--- src/rtl/robot_motion_decoder.sv ---
// robot_motion_decoder: one-hot command FSM with ramped speed that flips direction only at standstill.
// Define ROBOT_ERR_COUNT_EN to add err_count, a saturating count of FAULT entries.
module robot_motion_decoder #(
    parameter logic [7:0] MAX_SPEED = 8'd200,
    parameter logic [7:0] RAMP_STEP = 8'd16
) (
    input  logic       clk,
    input  logic       rst_n,
    input  logic       forward,
    input  logic       stop,
    input  logic       reverse,
    output logic       motor_en,
    output logic       motor_dir,
    output logic [7:0] speed,
    output logic [2:0] state,
    output logic       seq_error,
    output logic       illegal_code
`ifdef ROBOT_ERR_COUNT_EN
    ,
    output logic [7:0] err_count
`endif
);
    typedef enum logic [2:0] {IDLE = 3'd0, FWD = 3'd1, HALT = 3'd2, REV = 3'd3, FAULT = 3'd4} state_t;
    state_t cur, nxt;
    logic is_f, is_s, is_r, illegal;
    logic want_dir, dir_nxt;
    logic [7:0] target, speed_nxt;
    assign is_f = {forward, stop, reverse} == 3'b100;
    assign is_s = {forward, stop, reverse} == 3'b010;
    assign is_r = {forward, stop, reverse} == 3'b001;
    assign illegal = !(is_f || is_s || is_r);
    assign state = cur;
    always_comb begin
        nxt = cur;
        if (illegal)
            nxt = FAULT;
        else
            case (cur)
                IDLE:    nxt = is_f ? FWD : is_s ? HALT : REV;
                FWD:     nxt = is_r ? FAULT : is_s ? HALT : FWD;
                HALT:    nxt = is_f ? FAULT : is_r ? REV : HALT;
                REV:     nxt = is_s ? FAULT : is_f ? FWD : REV;
                FAULT:   nxt = is_s ? HALT : FAULT;
                default: nxt = IDLE;
            endcase
    end
    // Target stays 0 until motor_dir matches the requested drive direction.
    always_comb begin
        want_dir = cur == REV ? 1'b1 : cur == FWD ? 1'b0 : motor_dir;
        dir_nxt = speed == 8'd0 ? want_dir : motor_dir;
        target = ((cur == FWD && !motor_dir) || (cur == REV && motor_dir)) ? MAX_SPEED : 8'd0;
        speed_nxt = speed;
        if (cur == FAULT)
            speed_nxt = 8'd0;
        else if (speed < target)
            speed_nxt = (target - speed > RAMP_STEP) ? speed + RAMP_STEP : target;
        else if (speed > target)
            speed_nxt = (speed - target > RAMP_STEP) ? speed - RAMP_STEP : target;
    end
    always_ff @(posedge clk or negedge rst_n) begin
        if (!rst_n) begin
            cur          <= IDLE;
            speed        <= 8'd0;
            motor_en     <= 1'b0;
            motor_dir    <= 1'b0;
            seq_error    <= 1'b0;
            illegal_code <= 1'b0;
        end else begin
            cur          <= nxt;
            speed        <= speed_nxt;
            motor_en     <= speed_nxt != 8'd0;
            motor_dir    <= dir_nxt;
            seq_error    <= nxt == FAULT;
            illegal_code <= illegal;
        end
    end
`ifdef ROBOT_ERR_COUNT_EN
    always_ff @(posedge clk or negedge rst_n) begin
        if (!rst_n)
            err_count <= 8'd0;
        else if (nxt == FAULT && cur != FAULT && err_count != 8'hff)
            err_count <= err_count + 8'd1;
    end
`endif
endmodule

--- config.mk ---
export PLATFORM = asap7
export DESIGN_NAME = robot_motion_decoder
export DESIGN_NICKNAME = d
export VERILOG_FILES = /design/src/rtl/robot_motion_decoder.sv
export SDC_FILE = /design/constraint.sdc
export NUM_CORES = 1
export LEC_CHECK = 0
export BUFFER_PORTS_ARGS = -buffer_cell BUFx2_ASAP7_75t_R
export CAP_MARGIN = 20
export CORE_UTILIZATION = 40
export CORNER = BC
export CTS_CLUSTER_DIAMETER = 8
export DETAILED_ROUTE_END_ITERATION = 8
export PLACE_DENSITY = 0.72
export SYNTH_ARGS = -nofsm -noshare
export SYNTH_HDL_FRONTEND = slang
export SYNTH_SLANG_ARGS = --single-unit
--- constraint.sdc ---
# times in ps, capacitances in fF
create_clock -name clk -period 270 [get_ports clk]
set_input_delay 40.5 -clock clk [delete_from_list [all_inputs] [get_ports clk]]
set_output_delay 40.5 -clock clk [all_outputs]
set_load 0.5 [all_outputs]
==> impl_results.md, run 1 <==
* Status: complete, no violations
* RSZ-0062 raised after global routing: no
* Pin count of the biggest net entering global routing at 15
* Number of buffers on the longest clock path at 2
* Yosys warnings at 1
* Leakage power total at about 12 nW
* Die width at 8.75 µm
* Floorplan die area at ~77 µm²
* M3 Routed Length at 184 µm
* Rel. slew slack at roughly four fifths
* Vias per std cell at approximately 6.5
* Commonest cells after routing, fill and taps aside: BUFx2, INVx1, AND3x1, DFFASRHQNx1, TIEHIx1
* Clock-pin transition on the worst setup and hold timing paths at 19 ps
* Wire length of the first global-routing pass at between 600 and 700 µm
* M3 capacity usage during global routing at 11.9%
* Number of iterations in the first detailed-routing pass at 2
* Port Buf Inserts at 19
* Slew of the pin with the lowest slew margin at ~59 ps
* Initial Utilization at between 40% and 50%
* Latest clock arrival within the worst-skew pair at around 32 ps
* Sum of routed wire segments on M2 at 147 µm
* Post-Synthesis Cell Area at between 15 and 20 µm²
* Total Routing Usage GR at under 10%
* Cell count after synthesis at 145
* Number of levels in the clock H-tree at 1
* Sequential fraction of the synthesis area at ~29%
* Hold Buf Count CTS at 0
* Reg-to-reg slack, setup at 29 ps
* Final cell count without fillers at between 200 and 250
* Final max-slew violation count at 0
* Max stage delay cell, worst path: DFFASRHQNx1
* Final setup violation count at 0
* Total buffers and inverters traversed by the critical path at 0
* Cell internal pwr at roughly 0.00031 W
* Reg-to-reg critical path endpoint: motor_en$_DFF_PN0_
* Number of failing hold endpoints at the final stage at 0
* Proportion of layout cells with a drive suffix above 1 at 40.8%
* Number of antenna cells inserted at 0
* GPL Wtd Cong at 0.495
* Arrival @ worst endpoint at 268 ps
* Vias after detailed routing at about 1,500
* Worst-case vdd ir drop at 4570 µV
* Final worst slack at ~30 ps
* Most common cell after layout, fill and taps aside: BUFx2
* Placement Rows at 24
* Sum of routed wire length over all layers at roughly 380 µm
* Required @ worst endpoint at 298 ps
* DRC at 0
* Most crowded layer after global routing: M2
* Worst min-delay path class: primary input to async pin
* TritonCTS clock tree: done
* Mean area per synthesized cell at between 0.1 and 0.15 µm²
* Chain of cells forming the critical path: XOR2x2 > OR3x1 > OA211x2 > OA211x2 > OR4x1 > OA31x2 > OR4x1
* Largest fanout on the critical path at 5
* Beginning of the worst register-to-register path: state[1]$_DFF_PN0_
* Number of cells after detailed placement at between 200 and 250
* Total Nets Final at between 150 and 200
* Height of the chip at about 9 µm
* Total net switching power at between 0.0002 and 0.00025 W
* Depth of the worst register-to-register path at 7
* Wirelength per Cell at approximately 1.7 µm
* Reg power frac at a little under a fifth
* # fillers at between 200 and 250
* Crit Path Class: register to register
* Area of the multi-input gates at 11.1 µm²
* Area growth from synthesis to final layout at 19.0%
* Time the final worst path needs with I/O delays and setup at roughly 240 ps
* M4 GRT Util at around 1.3%
* M2 usage in global routing at between 10% and 20%
* Worst setup SP type: register
* Delay contributed by the slowest stage of the critical path at about 51 ps
* Number of different library cells in the post-synthesis netlist at 31
* Io pins at 20
* Worst hold slack at 10.4 ps
* FF+latch count, synth at 14
* Post-route ant nets at 0
* Max Clk Rate at ~4200 MHz
* Sum of internal, switching and leakage power at ~0.00053 W
* Remaining Overflow, GRT at 0
* Crit end category: register
* Post-CTS sizing at 0
* Power share of the combinational group at 70.6%
* Flip-flop and latch area at ~5.3 µm²
* Post-CTS Repair Setup Buffers at 0
* Via count of the first global-routing pass at 1,387
* Max-Cap Viols at 0
* M4 WL at about 30 µm
* Share of the clock period used by the worst path after layout at 89.1%
* Power Dens Cells at 24,200 mW/mm²
* Top cell family by delay on the critical path: simple AND/OR/NAND/NOR gates
* Iteration-0 DRC Markers at 36
* Core Box Area at approximately 43 µm²
* Buffer type at the clock tree root: BUFx2
* Setup TNS at 0 ps
* CTS Sinks at 14
* Setup skew after layout at roughly 1.8 ps
* Number of buffers inserted during clock tree synthesis at 3
* Worst slack after detailed placement at roughly 35 ps
* Clock power share at 11.0%
* Switching power as a share of total power at between 40% and 50%
* Final HPWL DP at around 300 µm
## registers in the layout, summed over array words and instances, names as in the netlist
register      count
illegal_code      1
motor_dir         1
motor_en          1
speed             8
state             3
## cell type report
type | count | share of cell area (%)
clock buffer | 4 | 1.82
tap | 48 | 6.46
multi-input combinational | 102 | 51.0
sequential | 14 | 24.5
tie | 14 | 2.82
inverter | 18 | 3.77
timing repair buffer | 27 | 9.62
## metrics by stage
step,utilization [%],cell area [µm²]
global route,50.0,21.7
finish,50.0,21.7
floorplan,-,18.8
CTS,50.0,21.7
detailed placement,49.1,21.3
global placement,49.1,21.3
## how the worst max path moves through the flow
stage,start,end,slack (ps),depth (start not counted)
2_1_floorplan,state[1]$_DFF_PN0_,motor_en$_DFF_PN0_,35,8
3_3_place_gp,state[1]$_DFF_PN0_,motor_en$_DFF_PN0_,37,7
3_5_place_dp,state[1]$_DFF_PN0_,motor_en$_DFF_PN0_,35,7
4_1_cts,state[1]$_DFF_PN0_,motor_en$_DFF_PN0_,31,7
5_1_grt,state[1]$_DFF_PN0_,speed[3]$_DFF_PN0_,23,7
6_report,state[1]$_DFF_PN0_,motor_en$_DFF_PN0_,29,7
## logic make-up after synthesis
family          after synthesis  synth area share (%)
buf+inv                      28                  9.92
xor+xnor                      6                  5.28
simple gates                 54                  28.4
other cells                   1                 0.240
compound gates               42                  27.0
flops                        14                  29.1
## synth_stat cells
| library cell | n | area (µm²) |
|---|---|---|
| AND4x1 | 3 | 0.306 |
| AO32x1 | 1 | 0.117 |
| XNOR2x2 | 4 | 0.642 |
| INVx1 | 16 | 0.700 |
| OR4x1 | 5 | 0.510 |
| OAI21x1 | 4 | 0.467 |
| OR5x1 | 1 | 0.117 |
| AOI21x1 | 4 | 0.467 |
| BUFx6f | 3 | 0.437 |
| BUFx2 | 4 | 0.292 |
| XOR2x2 | 2 | 0.321 |
| NAND2x1 | 4 | 0.350 |
| NOR2x1 | 3 | 0.262 |
| DFFASRHQNx1 | 14 | 5.31 |
| AO22x1 | 1 | 0.131 |
| AOI211x1 | 1 | 0.175 |
| AND3x1 | 14 | 1.22 |
| AND5x1 | 3 | 0.350 |
| OR2x2 | 3 | 0.262 |
| AO31x2 | 2 | 0.467 |
| OA21x2 | 12 | 1.22 |
| NAND3x1 | 3 | 0.481 |
| INVx2 | 2 | 0.117 |
| OA31x2 | 1 | 0.219 |
| OR3x1 | 7 | 0.612 |
| AND2x2 | 8 | 0.700 |
| AO21x1 | 8 | 0.700 |
| OA33x2 | 1 | 0.146 |
| TIEHIx1 | 1 | 0.0437 |
| OA211x2 | 7 | 0.816 |
| BUFx3 | 3 | 0.262 |
## layer usage
metal | up-vias | share of wire [%]
M1 | 570 | -
M2 | 820 | 39
M3 | 83 | 49
M4 | 13 | 8.0
M5 | 0 | 3.5
M6 | 0 | 0
M7 | - | 0
## power by group through the flow
stage / sequential, W / combinational [W] / clock, W
5_1_grt: 0.0000979 / 0.000385 / 0.0000601
2_1_floorplan: 0.0000916 / 0.000333 / 0
6_report: 0.0000968 / 0.000371 / 0.0000578
3_5_place_dp: 0.0000985 / 0.000368 / 0
4_1_cts: 0.0000971 / 0.000369 / 0.0000584
3_3_place_gp: 0.0000979 / 0.000365 / 0
(Power assumes the default switching activity.)
==> run 2: changes to the inputs <==
- CORE_MARGIN: not set -> 1.5
- CORE_UTILIZATION: 40 -> 36
- PLACE_DENSITY: 0.72 -> 0.67
==> impl_results.md, run 2 (synthesis gave the netlist of run 1 again) <==
* Largest register FFs at 8 (unchanged)
* Placement Rows at 25 (+4.2%)
* Number of levels in the clock H-tree at 1 (unchanged)
* Number of iterations in the first detailed-routing pass at 4 (+2)
* Iteration-0 DRC Markers at 14 (-61%)
* Time the final worst path needs with I/O delays and setup at 240 ps (-0.453 ps)
* Core Box Area at 47.7 µm² (+10%)
* Beginning of the worst register-to-register path: state[1]$_DFF_PN0_
* GPL Wtd Cong at 0.503 (+1.6%)
* Worst-case vdd ir drop at 4890 µV (+7.0%)
* Die width at 10.1 µm (+16%)
* Delay contributed by the slowest stage of the critical path at 51 ps (about the same)
* M4 WL at 36 µm (+20%)
* TritonCTS clock tree: done
* Status: complete, no violations
* Most common cell after layout, fill and taps aside: BUFx2
* Power Dens Cells at 24,100 mW/mm² (-0.47%)
* Max Clk Rate at 4160 MHz (+0.19%)
* Sum of routed wire segments on M2 at 150 µm (+2.0%)
* Final cell count without fillers at 228 (+0.44%)
* Slew of the pin with the lowest slew margin at 60.0 ps (+1.03 ps)
* Arrival @ worst endpoint at 268 ps (about the same)
* Commonest cells after routing, fill and taps aside: BUFx2, INVx1, AND3x1, DFFASRHQNx1, TIEHIx1
* Vias per std cell at 6.46 (-1.3%)
* Cell area after placement at 21.3 µm² (-0.14%)
* Area growth from synthesis to final layout at 18.8%
* Height of the chip at 10.1 µm (+16%)
* RSZ-0062 raised after global routing: no
* Worst setup SP type: register
* Number of cells after detailed placement at 224 (+0.45%)
* Crit Path Class: register to register
* Max stage delay cell, worst path: DFFASRHQNx1
* Launching element of the worst setup path: state[1]$_DFF_PN0_
* Rel. slew slack at 81.2% (-0.32 points)
* M3 Routed Length at 191 µm (+3.8%)
* Final core utilization at 45.3% (-4.6 points)
* Wirelength per Cell at 1.71 µm (+3.8%)
* Top reg by flops: speed
* Latest clock arrival within the worst-skew pair at 32 ps (about the same)
* Required @ worst endpoint at 298 ps (about the same)
* Crit end category: register
* Final HPWL DP at 310 µm (+2.1%)
* Initial Utilization at 38.2% (-3.8 points)
* Setup TNS at 0 ps (unchanged)
* Number of buffers inserted during clock tree synthesis at 3 (unchanged)
* Chain of cells forming the critical path: XOR2x2 > OR3x1 > OA211x2 > OA211x2 > OR4x1 > OA31x2 > OR4x1
* Via count of the first global-routing pass at 1,404 (+1.2%)
* Sum of routed wire length over all layers at 391 µm (+4.3%)
* Total Routing Usage GR at 4.75% (-1.5 points)
* Floorplan die area at 102 µm² (+34%)
* Hold Buf Count CTS at 0 (unchanged)
* Share of the clock period used by the worst path after layout at 89.0% (-0.17 points)
* Number of antenna cells inserted at 0 (unchanged)
* Pin count of the biggest net entering global routing at 15 (unchanged)
* CTS Sinks at 14 (unchanged)
* Port Buf Inserts at 19 (unchanged)
* Io pins at 20 (unchanged)
* Number of failing hold endpoints at the final stage at 0 (unchanged)
* Post-route design area at 21.7 µm² (-0.13%)
* DRC at 0 (unchanged)
* Final setup violation count at 0 (unchanged)
* Post-route ant nets at 0 (unchanged)
* Worst slack after detailed placement at 33.5 ps (-1.11 ps)
* Final max-slew violation count at 0 (unchanged)
* Proportion of layout cells with a drive suffix above 1 at 40.4% (-0.33 points)
* Largest fanout on the critical path at 5 (unchanged)
* Post-CTS sizing at 0 (unchanged)
* Number of buffers on the longest clock path at 2 (unchanged)
* Total Nets Final at 184 (-0.54%)
* Final worst slack at 29.8 ps (+0.453 ps)
* Leakage power total at 12.3 nW (-1.0%)
* Buffer type at the clock tree root: BUFx2
* Wire length of the first global-routing pass at 632 µm (+2.6%)
* Clock-pin transition on the worst setup and hold timing paths at 19 ps (about the same)
* Worst min-delay path class: primary input to async pin
* Remaining Overflow, GRT at 0 (unchanged)
* Vias after detailed routing at 1,473 (-0.87%)
* Post-CTS Repair Setup Buffers at 0 (unchanged)
* # fillers at 248 (+7.8%)
* Setup skew after layout at 2.06 ps (+0.214 ps)
* Max-Cap Viols at 0 (unchanged)
run 2: final timing paths:
kind | end | slack [ps] | cells after the start
min in group clk | state[1]$_DFF_PN0_ | 36 | 3
max | motor_en$_DFF_PN0_ | 30 | 7
min | speed[4]$_DFF_PN0_ | 11 | 1
max in group asynchronous | state[0]$_DFF_PN0_ | 249 | 1
max reg2reg | motor_en$_DFF_PN0_ | 30 | 7
min reg2reg | speed[2]$_DFF_PN0_ | 57 | 2
run 2: routing by layer:
metal / part of all wire, % / global-route usage (%) / vias up
M1: - / - / 568
M2: 38 / 10.4 / 799
M3: 49 / 9.67 / 85
M4: 9.2 / 1.21 / 17
M5: 3.1 / 1.67 / 4
M6: 0 / 0 / 0
M7: 0 / 0 / -
run 2: metrics by stage:
stage | hold slack [ps] | power [W]
after global placement | 45.0 | 0.000461
final | 10.6 | 0.000522
after floorplan | 23.6 | 0.000425
after detailed placement | 45.2 | 0.000463
after CTS | 11.1 | 0.000521
after global routing | 10.3 | 0.000541
run 2: report_power, final:
part	total, W	internal [W]	leakage (nW)	switching [W]
registers	0.000103	0.0000820	1.49	0.0000207
logic	0.000362	0.000195	10.5	0.000167
clock network	0.0000576	0.0000316	0.283	0.0000261
run 2: area by class of cell:
class / instances / area, µm² / area share (%)
Timing Repair Buffer: 26 / 2.00 / 9.23
Tap cell: 50 / 1.46 / 6.73
Clock buffer: 4 / 0.394 / 1.82
Inverter: 18 / 0.816 / 3.77
Multi-Input combinational cell: 102 / 11.1 / 51.1
Sequential cell: 14 / 5.31 / 24.5
Tie cell: 14 / 0.612 / 2.83
run 2: worst max-delay path: cells and delay by family (launching register included):
kind | cells | cell delay, ps
flip-flops | 1 | 51
AO/OA/AOI/OAI | 3 | 66
AND/OR/NAND/NOR | 3 | 89
XOR/XNOR | 1 | 29
==> run 3: changes to the inputs <==
- CORE_UTILIZATION: 36 -> 55
- PLACE_DENSITY: 0.67 -> 0.89
==> impl_results.md, run 3 (synthesis gave the netlist of run 1 again) <==
* Wirelength per Cell at 1.82 µm (+6.1%)
* Io pins at 20 (unchanged)
* Worst-case vdd ir drop at 13,200 µV (+170%)
* Core Box Area at 30.9 µm² (-35%)
* Hold Buf Count CTS at 0 (unchanged)
* Number of buffers inserted during clock tree synthesis at 3 (unchanged)
* Total Routing Usage GR at 6.31% (+1.6 points)
* Iteration-0 DRC Markers at 70 (+56)
* Buffer type at the clock tree root: BUFx2
* DRC at 0 (unchanged)
* Depth of the worst register-to-register path at 7 (unchanged)
* Worst slack after detailed placement at 34.2 ps (+0.656 ps)
* Final cell count without fillers at 217 (-4.8%)
* Final max-slew violation count at 0 (unchanged)
* Placement Rows at 20 (-20%)
* Commonest cells after routing, fill and taps aside: BUFx2, INVx1, AND3x1, DFFASRHQNx1, TIEHIx1
* Port Buf Inserts at 19 (unchanged)
* Arrival @ worst endpoint at 267 ps (about the same)
* Number of iterations in the first detailed-routing pass at 2 (-2)
* Via count of the first global-routing pass at 1,367 (-2.6%)
* RSZ-0062 raised after global routing: no
* Chain of cells forming the critical path: XNOR2x2 > AND3x1 > OAI21x1 > OA211x2 > OR4x1 > OA31x2 > OR4x1
* Vias after detailed routing at 1,552 (+5.4%)
* Worst min-delay path class: primary input to async pin
* Pin count of the biggest net entering global routing at 15 (unchanged)
* Number of failing hold endpoints at the final stage at 0 (unchanged)
* Die width at 8.76 µm (-13%)
* Floorplan die area at 76.7 µm² (-25%)
* Top reg by flops: speed
* Slew of the pin with the lowest slew margin at 61.0 ps (+0.962 ps)
* TritonCTS clock tree: done
* Most prevalent standard cell on the critical path: OR4x1
* Setup skew after layout at 2.36 ps (+0.307 ps)
* Sum of routed wire length over all layers at 395 µm (+1.0%)
* Delay contributed by the slowest stage of the critical path at 51 ps (about the same)
* Max stage delay cell, worst path: DFFASRHQNx1
* Post-CTS sizing at 0 (unchanged)
* Final setup violation count at 0 (unchanged)
* CTS Sinks at 14 (unchanged)
* Initial Utilization at 59.0% (+21 points)
* Number of cells after detailed placement at 214 (-4.5%)
* Status: complete, no violations
* Setup TNS at 0 ps (unchanged)
* Most common cell after layout, fill and taps aside: BUFx2
* Largest fanout on the critical path at 7 (+2)
* Final HPWL DP at 316 µm (+1.7%)
* Area of the multi-input gates at 11.1 µm² (unchanged)
* Max Clk Rate at 4170 MHz (about the same)
* Flip-flop and latch area at 5.31 µm² (unchanged)
* Latest clock arrival within the worst-skew pair at 31 ps (about the same)
* GPL Wtd Cong at 0.492 (-2.2%)
* Required @ worst endpoint at 297 ps (about the same)
* Wire length of the first global-routing pass at 632 µm (unchanged)
* Number of levels in the clock H-tree at 1 (unchanged)
* Post-route ant nets at 0 (unchanged)
* Proportion of layout cells with a drive suffix above 1 at 40.1% (-0.34 points)
* Share of the clock period used by the worst path after layout at 88.9% (about the same)
* Leakage power total at 12.1 nW (-1.2%)
* Worst setup SP type: register
* Power Dens Cells at 23,800 mW/mm² (-1.1%)
* Post-CTS Repair Setup Buffers at 0 (unchanged)
* Max-Cap Viols at 0 (unchanged)
* Remaining Overflow, GRT at 0 (unchanged)
* Crit Path Class: register to register
* Crit end category: register
* # fillers at 174 (-30%)
* Clock-pin transition on the worst setup and hold timing paths at 19 ps (about the same)
* Number of buffers on the longest clock path at 2 (unchanged)
* Height of the chip at 8.76 µm (-13%)
* Vias per std cell at 7.15 (+11%)
* Area growth from synthesis to final layout at 16.2%
* Rel. slew slack at 80.9% (-0.30 points)
* Number of antenna cells inserted at 0 (unchanged)
* Largest register FFs at 8 (unchanged)
* Time the final worst path needs with I/O delays and setup at 240 ps (-0.102 ps)
* Total Nets Final at 184 (unchanged)
* Final worst slack at 29.9 ps (+0.102 ps)
run 3: final timing paths:
check	to	slack (ps)	startpoint
worst max-delay path	motor_en$_DFF_PN0_	30	motor_dir$_DFFE_PN0P_
worst min-delay path	speed[5]$_DFF_PN0_	13	rst_n
worst max register to register	motor_en$_DFF_PN0_	30	motor_dir$_DFFE_PN0P_
worst min register to register	speed[2]$_DFF_PN0_	56	speed[2]$_DFF_PN0_
max in group asynchronous	speed[1]$_DFF_PN0_	247	rst_n
min in group clk	state[1]$_DFF_PN0_	37	forward
run 3: critical path, delay by kind of cell, from the launching register on:
family / cells / cell delay [ps]
and+or+nand+nor: 3 / 90
AOI/OAI and AO/OA: 3 / 64
DFF: 1 / 51
xor gates and xnor gates: 1 / 29
run 3: power breakdown:
group / total [W] / switching, W / internal, W
registers: 0.000102 / 0.0000201 / 0.0000820
logic: 0.000364 / 0.000169 / 0.000195
clock network: 0.0000394 / 0.0000243 / 0.0000151
total: 0.000505 / 0.000213 / 0.000292
run 3: per-stage QoR:
stage          util, %  hold WS [ps]  area, µm²  total power (W)
5_1_grt           68.5          11.4       21.2         0.000521
2_1_floorplan        -          23.6       18.8         0.000425
3_3_place_gp      67.8          45.2       21.0         0.000458
6_report          68.5          12.6       21.2         0.000505
3_5_place_dp      67.8          45.5       21.0         0.000464
4_1_cts           68.5          12.6       21.2         0.000503
run 3: per-layer routing:
metal / track usage [%] / wire length [µm] / vias up / share of wire [%]
M1: - / - / 567 / -
M7: 0 / 0 / - / 0
M4: 1.22 / 45 / 16 / 11
M2: 14.0 / 135 / 828 / 34
M6: 0 / 0 / 0 / 0
M3: 13.1 / 199 / 141 / 50
M5: 2.35 / 15 / 0 / 3.8
run 3: final cells by class:
type,count,area share [%]
Clock buffer,3,1.03
Inverter,18,3.85
Multi-Input combinational cell,102,52.2
Sequential cell,14,25.1
Tap cell,40,5.51
Tie cell,14,2.89
Timing Repair Buffer,26,9.43
